File: config.mk
export PLATFORM = asap7
export DESIGN_NAME = qpu_event_dispatch
export DESIGN_NICKNAME = d
export VERILOG_FILES = /design/src/rtl/qpu_dispatch_pkg.sv /design/src/rtl/qpu_sync_fifo.sv /design/src/rtl/qpu_event_dispatch.sv
export SDC_FILE = /design/constraint.sdc
export NUM_CORES = 1
export LEC_CHECK = 0
export BUFFER_PORTS_ARGS = -buffer_cell BUFx3_ASAP7_75t_R
export CORE_MARGIN = 2
export CORE_UTILIZATION = 62
export CORNER = TC
export CTS_BUF_LIST = BUFx8_ASAP7_75t_R BUFx16f_ASAP7_75t_R
export CTS_CLUSTER_SIZE = 20
export DETAILED_ROUTE_END_ITERATION = 7
export GPL_ROUTABILITY_DRIVEN = 0
export PLACE_DENSITY_LB_ADDON = 0.12
export SLEW_MARGIN = 30
export SYNTH_ARGS = -nofsm -noshare
export SYNTH_HDL_FRONTEND = slang
export SYNTH_SLANG_ARGS = --single-unit
export TNS_END_PERCENT = 50
File: constraint.sdc
# times in ps, capacitances in fF
create_clock -name clk -period 870 [get_ports clk]
set_input_delay 43.5 -clock clk [delete_from_list [all_inputs] [get_ports clk]]
set_output_delay 43.5 -clock clk [all_outputs]
set_load 0.5 [all_outputs]
File: src/rtl/qpu_dispatch_pkg.sv
// Shared widths and the queued event layout for the QPU event dispatcher.
package qpu_dispatch_pkg;

  localparam int unsigned DEF_TIME_W = 32;
  localparam int unsigned DEF_CW_W   = 8;
  localparam int unsigned DEF_CH_NUM = 4;
  localparam int unsigned DEF_DEPTH  = 8;
  localparam int unsigned DEF_CH_W   = $clog2(DEF_CH_NUM);

  // Queue entry at default widths; the dispatcher packs the same field order.
  typedef struct packed {
    logic [DEF_TIME_W-1:0] ev_time;
    logic [DEF_CH_W-1:0]   chan;
    logic [DEF_CW_W-1:0]   cw;
  } entry_t;

  function automatic int unsigned entry_width(input int unsigned time_w,
                                              input int unsigned ch_w,
                                              input int unsigned cw_w);
    return time_w + ch_w + cw_w;
  endfunction

endpackage

File: src/rtl/qpu_sync_fifo.sv
// Register-based synchronous FIFO; callers never push when full or pop when empty.
module qpu_sync_fifo #(
  parameter int unsigned W     = 8,
  parameter int unsigned DEPTH = 8
) (
  input  logic                     clk,
  input  logic                     rst,
  input  logic                     push,
  input  logic                     pop,
  input  logic [W-1:0]             wdata,
  output logic [W-1:0]             rdata,
  output logic [$clog2(DEPTH):0]   count
);

  localparam int unsigned AW    = $clog2(DEPTH);
  localparam int unsigned CNT_W = AW + 1;

  logic [W-1:0]  mem [DEPTH];
  logic [AW-1:0] wptr;
  logic [AW-1:0] rptr;

  // Pointers wrap naturally at DEPTH (power of two); count tells full from empty.
  always_ff @(posedge clk or posedge rst) begin
    if (rst) begin
      wptr  <= '0;
      rptr  <= '0;
      count <= '0;
    end else begin
      if (push) wptr <= wptr + AW'(1);
      if (pop)  rptr <= rptr + AW'(1);
      unique case ({push, pop})
        2'b10:   count <= count + CNT_W'(1);
        2'b01:   count <= count - CNT_W'(1);
        default: ;
      endcase
    end
  end

  always_ff @(posedge clk) begin
    if (push) mem[wptr] <= wdata;
  end

  assign rdata = mem[rptr];

endmodule

File: src/rtl/qpu_event_dispatch.sv
// Timed event dispatcher: queues timestamped codewords and strobes them onto
// their channel when the free-running timer reaches the event time.
module qpu_event_dispatch import qpu_dispatch_pkg::*; #(
  parameter  int unsigned TIME_W = DEF_TIME_W,
  parameter  int unsigned CW_W   = DEF_CW_W,
  parameter  int unsigned CH_NUM = DEF_CH_NUM,
  parameter  int unsigned DEPTH  = DEF_DEPTH,
  localparam int unsigned CH_W   = (CH_NUM > 1) ? $clog2(CH_NUM) : 1,
  localparam int unsigned CNT_W  = $clog2(DEPTH) + 1
) (
  input  logic              clk,
  input  logic              rst,
  input  logic              i_valid,
  output logic              i_ready,
  input  logic [TIME_W-1:0] i_time,
  input  logic [CH_W-1:0]   i_chan,
  input  logic [CW_W-1:0]   i_cw,
  input  logic              tmr_en,
  input  logic              tmr_clr,
  input  logic              clr_err,
  output logic [CH_NUM-1:0] o_valid,
  output logic [CW_W-1:0]   o_cw,
  output logic [TIME_W-1:0] cur_time,
  output logic [CNT_W-1:0]  count,
  output logic              late_err
);

  localparam int unsigned ENTRY_W = entry_width(TIME_W, CH_W, CW_W);

  logic [ENTRY_W-1:0] head;
  logic [TIME_W-1:0]  head_time;
  logic [CH_W-1:0]    head_chan;
  logic [CW_W-1:0]    head_cw;
  logic [TIME_W-1:0]  diff_c;
  logic               push_c;
  logic               pop_c;
  logic               empty_c;
  logic               hit_c;
  logic               late_c;
  logic               chan_ok_c;

  qpu_sync_fifo #(
    .W     (ENTRY_W),
    .DEPTH (DEPTH)
  ) u_fifo (
    .clk   (clk),
    .rst   (rst),
    .push  (push_c),
    .pop   (pop_c),
    .wdata ({i_time, i_chan, i_cw}),
    .rdata (head),
    .count (count)
  );

  assign i_ready = (count != CNT_W'(DEPTH));
  assign push_c  = i_valid && i_ready;
  assign empty_c = (count == '0);

  // Modular distance from head time: MSB set means the head is still in the future.
  assign {head_time, head_chan, head_cw} = head;
  assign diff_c    = cur_time - head_time;
  assign pop_c     = !empty_c && !diff_c[TIME_W-1];
  assign hit_c     = pop_c && (diff_c == '0);
  assign late_c    = pop_c && (diff_c != '0);
  assign chan_ok_c = ({1'b0, head_chan} < (CH_W+1)'(CH_NUM));

  always_ff @(posedge clk or posedge rst) begin
    if (rst)          cur_time <= '0;
    else if (tmr_clr) cur_time <= '0;
    else if (tmr_en)  cur_time <= cur_time + TIME_W'(1);
  end

  // Issue strobe is one cycle wide; out-of-range channels are consumed silently.
  always_ff @(posedge clk or posedge rst) begin
    if (rst) begin
      o_valid  <= '0;
      o_cw     <= '0;
      late_err <= 1'b0;
    end else begin
      o_valid <= '0;
      if (hit_c && chan_ok_c) begin
        o_valid <= CH_NUM'(1) << head_chan;
        o_cw    <= head_cw;
      end
      if (late_c)       late_err <= 1'b1;
      else if (clr_err) late_err <= 1'b0;
    end
  end

endmodule

# After elaboration in Yosys (flattened, before gate mapping)

Memory sizes are Yosys's and may differ from the RTL's.
Index checks and enable logic that the tools add are counted.

Register bits: 55
Memory bits (writable): 336
Input bits: 48
Output and inout bits: 50
Memories: 1

Memories:

| memory     | depth | bits a word | rd ports | clocked after memory_dff | write ports | RTL line            | source |
|---|---|---|---|---|---|---|---|
| u_fifo.mem | 8     | 42          | 1        | 0                        | 1           | qpu_sync_fifo.sv:18 | `logic [W-1:0] mem [DEPTH];` |

$add $sub $neg: 6
Equal/unequal tests: 3
Shifts and indexed selects: 1
Multiplexer cells: 8
Reductions and logical operators: 12

Operators by type and width:

| cell                                                | count |
|---|---|
| two-way mux 32 bit                                  | 2 |
| adder 32 x 1 -> 32 bit, second input constant       | 1 |
| logical NOT 32 bit                                  | 1 |
| nonzero test 32 bit                                 | 1 |
| subtractor 32 bit                                   | 1 |
| one-hot mux 4 bit (2 select lines)                  | 1 |
| adder 3 x 1 -> 3 bit, second input constant         | 2 |
| nonzero test 2 bit                                  | 3 |
| adder 4 x 1 -> 4 bit, second input constant         | 1 |
| logical AND 1 bit                                   | 4 |
| logical NOT 4 bit                                   | 1 |
| two-way mux 1 bit                                   | 4 |
| two-way mux 4 bit                                   | 1 |
| != test 4 bit, second input constant                | 1 |
| left shift 1 x 2 -> 4 bit, first input constant     | 1 |
| subtractor 4 x 1 -> 4 bit, second input constant    | 1 |
| equality test 2 x 1 -> 1 bit, second input constant | 1 |
| equality test 2 bit, second input constant          | 1 |
| logical NOT 1 bit                                   | 2 |

# Longest topological paths before layout

Gate-level depths: netlist (run 1).
An unclocked memory read counts as a cell.

Depth after elaboration: 6
Mapped depth: 19

# Modules after synthesis

A second synthesis (run 1) with hierarchy kept.

Cells, all modules: 2383
Area, all modules: 305.466 um^2

Modules (own cells, without submodules):

| module             | times used | cells each | area each (um^2) | seq. area each (um^2) |
|---|---|---|---|---|
| qpu_sync_fifo      | 1          | 1741       | 225.640          | 101.768 |
| qpu_event_dispatch | 1          | 642        | 79.826           | 17.059 |

# Worst setup path before layout (run 1)

Ideal clock, no wire load.

Path type: reg-to-reg
Start: register u_fifo.rptr[1]
End: register o_valid[2]
Library setup time: 18.9 ps
Arrival: 619.3 ps
Setup slack: 231.8 ps
Cell stages (with the launch flop): 19
Buffers on the path: 5
Period minus slack after synthesis: 638.2 ps
Cell sequence: DFFASRHQNx1 -> BUFx6f -> AND2x4 -> BUFx3 -> AO33x2 -> OR3x1 -> AND4x1 -> NAND3x1 -> OA222x2 -> BUFx2 -> XNOR2x2 -> OR4x1 -> OR4x1 -> OR5x1 -> OR4x1 -> BUFx6f -> NOR2x2 -> BUFx4f -> AND3x4

Longest elaborated chain between the ends: 6
Elaborated cells on any way between the ends: 8
Classes of those cells: add/sub: 1; shift: 1; mux: 1; reduce/logical: 4; memory: 1

Ends and longest elaborated chain:

| what                                                                      | RTL line                 | source |
|---|---|---|
| start, declared                                                           | qpu_sync_fifo.sv:20      | `logic [AW-1:0] rptr;` |
| start signal, assigned                                                    | qpu_sync_fifo.sv:30      | `if (pop) rptr <= rptr + AW'(1);` |
| memory read (8 x 42 bit) *                                                | n/a                      |  |
| parallel branches: the longest is 4 deep, another holds subtractor 32 bit | n/a                      |  |
| two-way mux 4 bit *                                                       | qpu_event_dispatch.sv:81 | `if (hit_c && chan_ok_c) begin` |
| end signal, assigned                                                      | qpu_event_dispatch.sv:82 | `o_valid <= CH_NUM'(1) << head_chan;` |
| end, declared                                                             | qpu_event_dispatch.sv:21 | `output logic [CH_NUM-1:0] o_valid,` |

Mark *: on every way between the ends.
A chain may end at the register's enable or synchronous reset.

# Final worst setup path (run 1)

Start: register u_fifo.rptr[0]
End: register o_valid[1]

The elaborated chain is that of the path after synthesis.

==> results of run 1 <==
==> worst paths after layout <==
path                                   start           endpoint  slack (ps)  cells after the start
min                                i_time[7]  u_fifo.mem[1][17]           8                      4
max reg2reg                   u_fifo.rptr[0]         o_valid[1]          48                     16
min in group asynchronous                rst     u_fifo.wptr[1]          20                      6
max in group asynchronous                rst        cur_time[4]         776                      7
max                           u_fifo.rptr[0]         o_valid[1]          48                     16
min reg2reg                u_fifo.mem[6][20]  u_fifo.mem[6][20]          71                      2
==> cell type report <==
cell class | instances | share of cell area
clock buffer | 23 | 0.0218
clock inverter | 15 | 0.00265
inverter | 130 | 0.0182
multi-input combinational | 1621 | 0.499
sequential | 391 | 0.373
tap | 160 | 0.0146
tie | 55 | 0.00755
timing repair buffer | 219 | 0.0629
==> critical path, stage by stage (launching register included) <==
cell	delay [ps]
DFFASRHQNx1	74
BUFx10	46
BUFx24	38
AND2x2	49
OA211x2	40
AOI21x1	20
AO21x1	30
AND2x2	31
AND5x1	41
AOI211x1	43
OA211x2	51
XOR2x2	27
OR5x1	43
OR5x1	49
OR4x1	72
NOR2x2	48
AND3x4	37
==> placed cells by master, fill, tap and decap left out, types with 10 or more instances in the layout <==
cell and n:
TIEHIx1 55, BUFx6f 12, OAI21x1 40, OR4x1 26
XNOR2x2 48, NAND2x1 277, DFFHQNx1 336, AND3x1 32
AO221x1 10, BUFx2 92, BUFx16f 20, OR3x1 91
OA21x2 63, INVx1 139, DFFASRHQNx1 55, AO33x2 46
OR2x2 39, AND4x1 16, MAJx2 13, OA211x2 69
AOI21x1 17, NOR2x1 353, NOR3x1 14, BUFx3 109
AO21x1 373, AND2x2 43
==> cell families after synthesis <==
group / synth area share
and+or+nand+nor: 0.279
AOI/OAI and AO/OA: 0.223
DFF: 0.402
buffers and inverters: 0.0595
xor gates and xnor gates: 0.0299
adders and majority gates: 0.00646
other: 0.000148
==> per-layer routing <==
metal  part of all wire  up-vias
M4                0.096       95
M7                    0        -
M3                 0.49     1167
M5                0.018        0
M6                    0        0
M2                 0.40    11200
M1                    -     8018
==> sequential cells by signal (all words and copies together) (netlist names) <==
| name | count |
|---|---|
| u_fifo.count | 4 |
| o_cw | 8 |
| u_fifo.rptr | 3 |
| cur_time | 32 |
| late_err | 1 |
| u_fifo.wptr | 3 |
| u_fifo.mem | 336 |
| o_valid | 4 |
==> power by group <==
group	total (mW)	switching (mW)	internal, mW
logic	1.66	0.827	0.829
clock network	0.356	0.182	0.174
registers	1.18	0.209	0.967
==> metrics by stage <==
stage                     utilization  cells  cell area [um^2]  hold WS [ps]
after global placement          0.642   2476               302          70.4
after floorplan                     -   2347               298          51.7
after detailed placement        0.643   2479               302          70.1
after global routing            0.678   2614               319          4.32
after CTS                       0.673   2606               317          1.06
final                           0.678   2614               319          8.30
==> summary.md, run 1 <==
| Metric | Value |
|---|---|
| DR WL/cell | `2.31 um` |
| Worst IR Drop VDD | `9.03 mV` |
| # rows | `80` |
| Area occupied by multi-input gates | `159 um^2` |
| Sequential area share after synthesis | `0.402` |
| Initial DRT Pass Iterations | `4` |
| RSZ-0062 raised after global routing | `false` |
| Outcome | `completed` |
| Vias | `20500` |
| Setup CP Type | `reg2reg` |
| Final Max Slew Viols | `0` |
| Syn_area_per_cell | `0.129 um^2` |
| Routed wl M3 | `2930 um` |
| DP HPWL | `3960 um` |
| Vias in the first global route | `18200` |
| Max_cap viols | `0` |
| CP Capture Type | `flip-flop` |
| Die width | `25.8 um` |
| Largest net degree at the start of global routing | `155` |
| Post-CTS sizing | `0` |
| Final worst slack | `48.2 ps` |
| Ys async rst share | `0.141` |
| Global route hottest layer | `M2` |
| GR M4 Demand/Resource | `0.0166` |
| Area grow syn2layout | `7.79%` |
| Worst Tran Pin Value | `254 ps` |
| Final Power | `3.19 mW` |
| Diode count | `0` |
| GRT overflow | `0` |
| Slew Limit Headroom | `0.205` |
| Vias per std cell | `7.84` |
| Ranking of synthesized cells by area | `DFFHQNx1 33%, AO21x1 11%, NOR2x1 10%` |
| Layout Skew | `12.6 ps` |
| Starting density of the core | `0.629` |
| Setup TNS Final | `0 ps` |
| Crit path DAT | `892 ps` |
| M2 WL | `2410 um` |
| Commonest cells in the netlist | `373 x AO21x1, 353 x NOR2x1, 336 x DFFHQNx1, 277 x NAND2x1, 128 x INVx1` |
| GRT M3 Usage | `0.215` |
| Die Height | `25.8 um` |
| Netlist area before placement | `296 um^2` |
| Root Driver | `BUFx8` |
| Final Hold Viols | `0` |
| Max Freq | `1220 MHz` |
| Skew-Pair Late Insertion Delay | `100 ps` |
| I/O Pins | `98` |
| Worst-path clk slew | `18 ps` |
| Tmin final | `822 ps` |
| Number of DRC markers in iteration 0 | `477` |
| Core Area | `470 um^2` |
| Place WS | `82.5 ps` |
| Ys Warns | `1` |
| Total track usage | `0.104` |
| Post-CTS Setup Bufs | `0` |
| PD cells | `10000 nW/um^2` |
| H-tree levels | `1` |
| TritonCTS clock tree | `built` |
| Share of cells above drive strength 1 | `0.242` |
| CTS buffer count | `23` |
| Netlist cell types | `50` |
| Ys flop type | `DFFHQNx1` |
| Most numerous cell in the Yosys netlist | `AO21x1` |
| Hold buffers post-CTS | `89` |
| Post-Synthesis Cells | `2293` |
| #FFs+latches synth | `391` |
| Number of antenna-violating nets in the routed design | `0` |
| Share of Yosys cell area claimed by the top area cell type | `0.332` |
| CP Launch Type | `flip-flop` |
| # port buffers | `97` |
| Fillers | `2454` |
| Worst Path Required | `941 ps` |
| Setup-failing EPs final | `0` |
| Nets@finish | `2490` |
| CTS max path bufs | `3` |
| CTS Sinks | `391` |
| Die footprint | `667 um^2` |
| Fin crit share | `0.945` |
| M4 WL | `581 um` |
| Worst-path maximum fanout | `63` |
| Register Area | `119 um^2` |
| First-pass GRT wire length | `9400 um` |
| Post-synth top area cell | `DFFHQNx1` |
| Leakage power | `258 nW` |
| WL final | `6030 um` |
| M2 Usage GRT | `0.259` |
| Min-delay worst type | `in2reg` |
| # DRC | `0` |
Power figures use the tool's default switching activity.
==> inputs of run 2 (changes only) <==
Settings changed: CORE_UTILIZATION 62 to 67.
Clock period 870 ps to 954 ps, I/O delays scaled along.
==> run 2 against run 1 <==
Against the previous run: die area fell by 6.3%; critical path depth shrank 2; core utilization is 5.2 points higher; final area down 0.49%; setup slack gained 93 ps; sequential cell count stayed put; global-route usage grew 1.1 points; critical path type unchanged; register-to-register slack gained 93 ps.
==> summary.md, run 2 (synthesis results as in run 1) <==
| Metric | Value |
|---|---|
| Die width | `25.0 um (was 25.8 um)` |
| Dpl cells | `2468 (was 2479)` |
| DP HPWL | `3910 um (was 3960 um)` |
| RSZ-0062 raised after global routing | `false (unchanged)` |
| First-pass GRT wire length | `9550 um (was 9400 um)` |
| Worst-path maximum fanout | `117 (was 63)` |
| Number of antenna-violating nets in the routed design | `0 (unchanged)` |
| I/O Pins | `98 (unchanged)` |
| Largest Register | `u_fifo.mem (unchanged)` |
| Final Hold Viols | `0 (unchanged)` |
| Worst-path clk slew | `15 ps (was 18 ps)` |
| Die footprint | `625 um^2 (was 667 um^2)` |
| Die Height | `25.0 um (was 25.8 um)` |
| CTS buffer count | `47 (was 23)` |
| M2 WL | `2230 um (was 2410 um)` |
| Non-Filler Instances | `2610 (was 2614)` |
| Skew-Pair Late Insertion Delay | `89 ps (was 100 ps)` |
| Worst Tran Pin Value | `278 ps (was 254 ps)` |
| PD cells | `9280 nW/um^2 (was 10000 nW/um^2)` |
| Most common cell after layout, fill and taps aside | `AO21x1 (unchanged)` |
| Diode count | `0 (unchanged)` |
| Largest net degree at the start of global routing | `155 (unchanged)` |
| Tmin final | `813 ps (was 822 ps)` |
| Vias in the first global route | `18900 (was 18200)` |
| H-tree levels | `2 (was 1)` |
| Setup CP Type | `reg2reg (unchanged)` |
| Leakage power | `254 nW (was 258 nW)` |
| TritonCTS clock tree | `built (unchanged)` |
| Number of DRC markers in iteration 0 | `506 (was 477)` |
| Slew Limit Headroom | `0.131 (was 0.205)` |
| M4 WL | `704 um (was 581 um)` |
| Root Driver | `BUFx8 (unchanged)` |
| Setup TNS Final | `0 ps (unchanged)` |
| Initial DRT Pass Iterations | `5 (was 4)` |
| CP Capture Type | `flip-flop (unchanged)` |
| Fin crit share | `0.852 (was 0.945)` |
| Biggest regs | `u_fifo.mem (336), cur_time (32), o_cw (8) (unchanged)` |
| DR WL/cell | `2.33 um (was 2.31 um)` |
| Max_cap viols | `0 (unchanged)` |
| Outcome | `completed (unchanged)` |
| GRT overflow | `0 (unchanged)` |
| Worst IR Drop VDD | `4.13 mV (was 9.03 mV)` |
| Nets@finish | `2476 (was 2490)` |
| Crit path DAT | `884 ps (was 892 ps)` |
| Vias per std cell | `7.98 (was 7.84)` |
| R2R cell count | `14 (was 16)` |
| # DRC | `0 (unchanged)` |
| Fillers | `2265 (was 2454)` |
| CP Launch Type | `flip-flop (unchanged)` |
| Starting density of the core | `0.680 (was 0.629)` |
| Routed wl M3 | `3020 um (was 2930 um)` |
| Layout Skew | `6.80 ps (was 12.6 ps)` |
| Share of cells above drive strength 1 | `0.240 (was 0.242)` |
| Vias | `20800 (was 20500)` |
| Min-delay worst type | `in2async (was in2reg)` |
| Setup-failing EPs final | `0 (unchanged)` |
| Core Area | `434 um^2 (was 470 um^2)` |
| WL final | `6090 um (was 6030 um)` |
| CTS Sinks | `391 (unchanged)` |
| Area grow syn2layout | `7.27% (was 7.79%)` |
| Max reg flops | `336 (unchanged)` |
| # rows | `77 (was 80)` |
| Max Freq | `1230 MHz (was 1220 MHz)` |
| # port buffers | `97 (unchanged)` |
| Total track usage | `0.115 (was 0.104)` |
| Final Max Slew Viols | `0 (unchanged)` |
| Worst Path Required | `1025 ps (was 941 ps)` |
| Commonest cells after routing, fill and taps aside | `373 x AO21x1, 353 x NOR2x1, 336 x DFFHQNx1 (unchanged)` |
| CTS max path bufs | `3 (unchanged)` |
run 2: cell types whose count changed in the layout (fill, tap and decap cells not counted), sizes merged:
cell     change
BUF          -9
INV         +10
CKINVDC      +1
run 2: timing repair:
item / CTS / global route
resized for setup: 0 / 0
hold endpoints to repair: 338 / 11
setup buffers: 0 / 0
hold buffers: 59 / 5
run 2: worst max-delay path, stage by stage, from the launching register on:
cell         delay, ps
DFFASRHQNx1         83
BUFx6f              84
AND2x4              63
AO33x2              53
OR3x1               37
AND4x1              40
AND5x1              44
AOI211x1            44
OR4x1               55
AND4x1              21
OR5x1               45
OR5x1               49
OR4x1               71
NOR2x2              46
AND3x4              37
run 2: routing by layer:
layer / track usage / share of wire / vias to the layer above
M6: 0 / 0.00049 / 0
M4: 0.0246 / 0.12 / 148
M7: 0 / 0 / -
M3: 0.241 / 0.50 / 1324
M1: - / - / 8006
M2: 0.274 / 0.37 / 11300
M5: 0.0183 / 0.021 / 2
run 2: path summary, 6_finish.rpt:
check	start	endpoint	slack, ps
setup / recovery	u_fifo.rptr[1]	o_valid[1]	141
hold / removal	rst	u_fifo.wptr[2]	2
setup reg to reg	u_fifo.rptr[1]	o_valid[1]	141
hold reg to reg	u_fifo.mem[6][20]	u_fifo.mem[6][20]	71
max in group asynchronous	rst	cur_time[14]	895
min in group clk	i_time[2]	u_fifo.mem[0][12]	4
run 2: final cells by class:
| cell class | instances | area (um^2) | share of cell area |
|---|---|---|---|
| multi-input cells | 1621 | 159 | 0.502 |
| tie cells | 55 | 2.41 | 0.00759 |
| inverters | 130 | 5.79 | 0.0183 |
| repair buffers | 181 | 15.6 | 0.0492 |
| clock buffers | 52 | 9.24 | 0.0292 |
| flip-flops and latches | 391 | 119 | 0.375 |
| well taps | 154 | 4.49 | 0.0142 |
| clock inverters | 26 | 1.60 | 0.00506 |
run 2: where the power goes:
part,switching (mW),leakage (nW),internal [mW],total [mW]
logic,0.756,155,0.743,1.50
clock network,0.174,13.8,0.194,0.368
registers,0.191,85.4,0.883,1.07
run 2: stage by stage:
step	hold WS (ps)	instance area [um^2]	worst slack, ps	utilization	total power, mW
6_report	2.30	317	141	0.730	2.94
5_1_grt	0.332	317	113	0.730	3.03
2_1_floorplan	55.9	298	316	-	2.42
3_3_place_gp	70.3	301	155	0.693	2.54
3_5_place_dp	70.2	302	146	0.694	2.56
4_1_cts	0.331	317	145	0.729	2.93
==> inputs of run 3 (changes only) <==
==> constraint.sdc (replaced) <==
# times in ps, capacitances in fF
create_clock -name clk -period 954 [get_ports clk]
set_input_delay 95.4 -clock clk [delete_from_list [all_inputs] [get_ports clk]]
set_output_delay 95.4 -clock clk [all_outputs]
set_load 0.5 [all_outputs]
==> run 3 against run 2 <==
Against the previous run: final area shrank 1.5%; clock skew grew 0.29 ps; core utilization shrank 1.1 points; total power shrank 0.22%; register-to-register slack lost 3 ps; worst hold slack gained 27 ps; global-route usage shrank 0.10 points; largest power group unchanged; highest routed layer unchanged; largest cell class unchanged; die area is the same.
==> summary.md, run 3 (synthesis results as in run 1) <==
| Metric | Value |
|---|---|
| CP Capture Type | `flip-flop (unchanged)` |
| Worst-path clk slew | `15 ps (about the same)` |
| M2 Usage GRT | `0.273 (was 0.274)` |
| Clock share of power | `0.125 (about the same)` |
| # rows | `77 (unchanged)` |
| Share of cells above drive strength 1 | `0.219 (was 0.240)` |
| Min-delay worst type | `in2reg (was in2async)` |
| Setup CP Type | `reg2reg (unchanged)` |
| # port buffers | `97 (unchanged)` |
| Crit path DAT | `886 ps (was 884 ps)` |
| GRT M3 Usage | `0.235 (was 0.241)` |
| Setup TNS Final | `0 ps (unchanged)` |
| Post-CTS Setup Bufs | `0 (unchanged)` |
| Biggest regs | `u_fifo.mem (336), cur_time (32), o_cw (8) (unchanged)` |
| Worst Tran Pin Value | `266 ps (was 278 ps)` |
| CTS max path bufs | `3 (unchanged)` |
| TritonCTS clock tree | `built (unchanged)` |
| Skew-Pair Late Insertion Delay | `90 ps (was 89 ps)` |
| Initial DRT Pass Iterations | `4 (was 5)` |
| WL final | `6030 um (was 6090 um)` |
| Worst Path Required | `1025 ps (about the same)` |
| Area grow syn2layout | `5.69% (was 7.27%)` |
| Vias | `20400 (was 20800)` |
| Final Max Slew Viols | `0 (unchanged)` |
| Number of antenna-violating nets in the routed design | `0 (unchanged)` |
| Nets@finish | `2412 (was 2476)` |
| GRT overflow | `0 (unchanged)` |
| Final Hold Viols | `0 (unchanged)` |
| Leakage power | `249 nW (was 254 nW)` |
| Die width | `25.0 um (unchanged)` |
| Tmin final | `816 ps (was 813 ps)` |
| Hold WS | `29.5 ps (was 2.30 ps)` |
| CTS buffer count | `47 (unchanged)` |
| PD cells | `9390 nW/um^2 (was 9280 nW/um^2)` |
| Max reg flops | `336 (unchanged)` |
| I/O Pins | `98 (unchanged)` |
| Most common cell after layout, fill and taps aside | `AO21x1 (unchanged)` |
| Max Freq | `1230 MHz (about the same)` |
| CP Launch Type | `flip-flop (unchanged)` |
| DP HPWL | `3910 um (unchanged)` |
| Setup-failing EPs final | `0 (unchanged)` |
| Number of DRC markers in iteration 0 | `503 (was 506)` |
| Worst-path maximum fanout | `117 (unchanged)` |
| Diode count | `0 (unchanged)` |
| Final Power | `2.93 mW (was 2.94 mW)` |
| Core Area | `434 um^2 (unchanged)` |
| Vias per std cell | `8.03 (was 7.98)` |
| Max_cap viols | `0 (unchanged)` |
| CTS Sinks | `391 (unchanged)` |
| Die footprint | `625 um^2 (unchanged)` |
| Worst IR Drop VDD | `4.16 mV (was 4.13 mV)` |
| Root Driver | `BUFx8 (unchanged)` |
| Largest Register | `u_fifo.mem (unchanged)` |
| Post-CTS sizing | `0 (unchanged)` |
| Layout Skew | `7.09 ps (was 6.80 ps)` |
| Global route hottest layer | `M2 (unchanged)` |
| H-tree levels | `2 (unchanged)` |
| Largest net degree at the start of global routing | `155 (unchanged)` |
| Internal Power | `1.82 mW (about the same)` |
| First-pass GRT wire length | `9450 um (was 9550 um)` |
| RSZ-0062 raised after global routing | `false (unchanged)` |
| Die Height | `25.0 um (unchanged)` |
| Hold buffers post-CTS | `0 (was 59)` |
| Switching power | `1.12 mW (about the same)` |
| Seq pwr share | `0.366 (was 0.365)` |
| GR M4 Demand/Resource | `0.0242 (was 0.0246)` |
| Net Sw Frac | `0.381 (about the same)` |
| Vias in the first global route | `18600 (was 18900)` |
| # DRC | `0 (unchanged)` |
| DR WL/cell | `2.37 um (was 2.33 um)` |
| Fin crit share | `0.855 (was 0.852)` |
| Outcome | `completed (unchanged)` |
| Total track usage | `0.114 (was 0.115)` |
| Starting density of the core | `0.680 (unchanged)` |
| Commonest cells after routing, fill and taps aside | `373 x AO21x1, 353 x NOR2x1, 336 x DFFHQNx1 (unchanged)` |
| Combinational power share | `0.509 (was 0.510)` |
| Slew Limit Headroom | `0.168 (was 0.131)` |
-- run 3: cell types whose count changed in the layout (fill, tap and decap cells not counted), sizes merged --
| cell | previous run | this run |
|---|---|---|
| BUF | 233 | 169 |
-- run 3: power groups by stage --
stage	Sequential [mW]	Combinational (mW)	Clock, mW
floorplan	1.07	1.36	0
global placement	1.08	1.46	0
detailed placement	1.09	1.48	0
CTS	1.07	1.48	0.369
global route	1.09	1.56	0.385
finish	1.07	1.49	0.367
-- run 3: critical path, stage by stage (launching register included) --
cell and delay (ps):
DFFASRHQNx1 82, BUFx6f 84, AND2x4 64, AO33x2 53
OR3x1 37, AND4x1 40, AND5x1 44, AOI211x1 46
OR4x1 56, AND4x1 22, OR5x1 46, OR5x1 49
OR4x1 71, NOR2x2 46, AND3x1 36
-- run 3: area by class of cell --
type | count | area, um^2
Sequential cell | 391 | 119
Inverter | 130 | 5.79
Multi-Input combinational cell | 1621 | 159
Tap cell | 154 | 4.49
Clock inverter | 26 | 1.60
Fill cell | 2292 | 122
Clock buffer | 52 | 9.24
Tie cell | 55 | 2.41
Timing Repair Buffer | 117 | 10.9
-- run 3: per-layer routing --
metal | up-vias | routed length [um]
M2 | 11100 | 2240
M4 | 156 | 669
M6 | 0 | 7
M7 | - | 0
M1 | 7878 | -
M3 | 1273 | 2950
M5 | 4 | 164
-- run 3: stage by stage --
stage | utilization | area [um^2] | worst slack [ps] | instances
finish | 0.719 | 312 | 138 | 2546
global route | 0.719 | 312 | 114 | 2546
CTS | 0.719 | 312 | 145 | 2546
detailed placement | 0.694 | 302 | 146 | 2468
global placement | 0.693 | 301 | 155 | 2466
floorplan | - | 298 | 316 | 2347
-- run 3: worst paths after layout --
check	start	endpoint	slack [ps]	depth (start not counted)
worst max-delay path	u_fifo.rptr[1]	o_valid[0]	138	14
worst min-delay path	clr_err	late_err	30	3
worst max register to register	u_fifo.rptr[1]	o_valid[0]	138	14
worst min register to register	u_fifo.mem[6][20]	u_fifo.mem[6][20]	71	2
max in group asynchronous	rst	cur_time[4]	847	3
min in group asynchronous	rst	u_fifo.wptr[2]	49	3
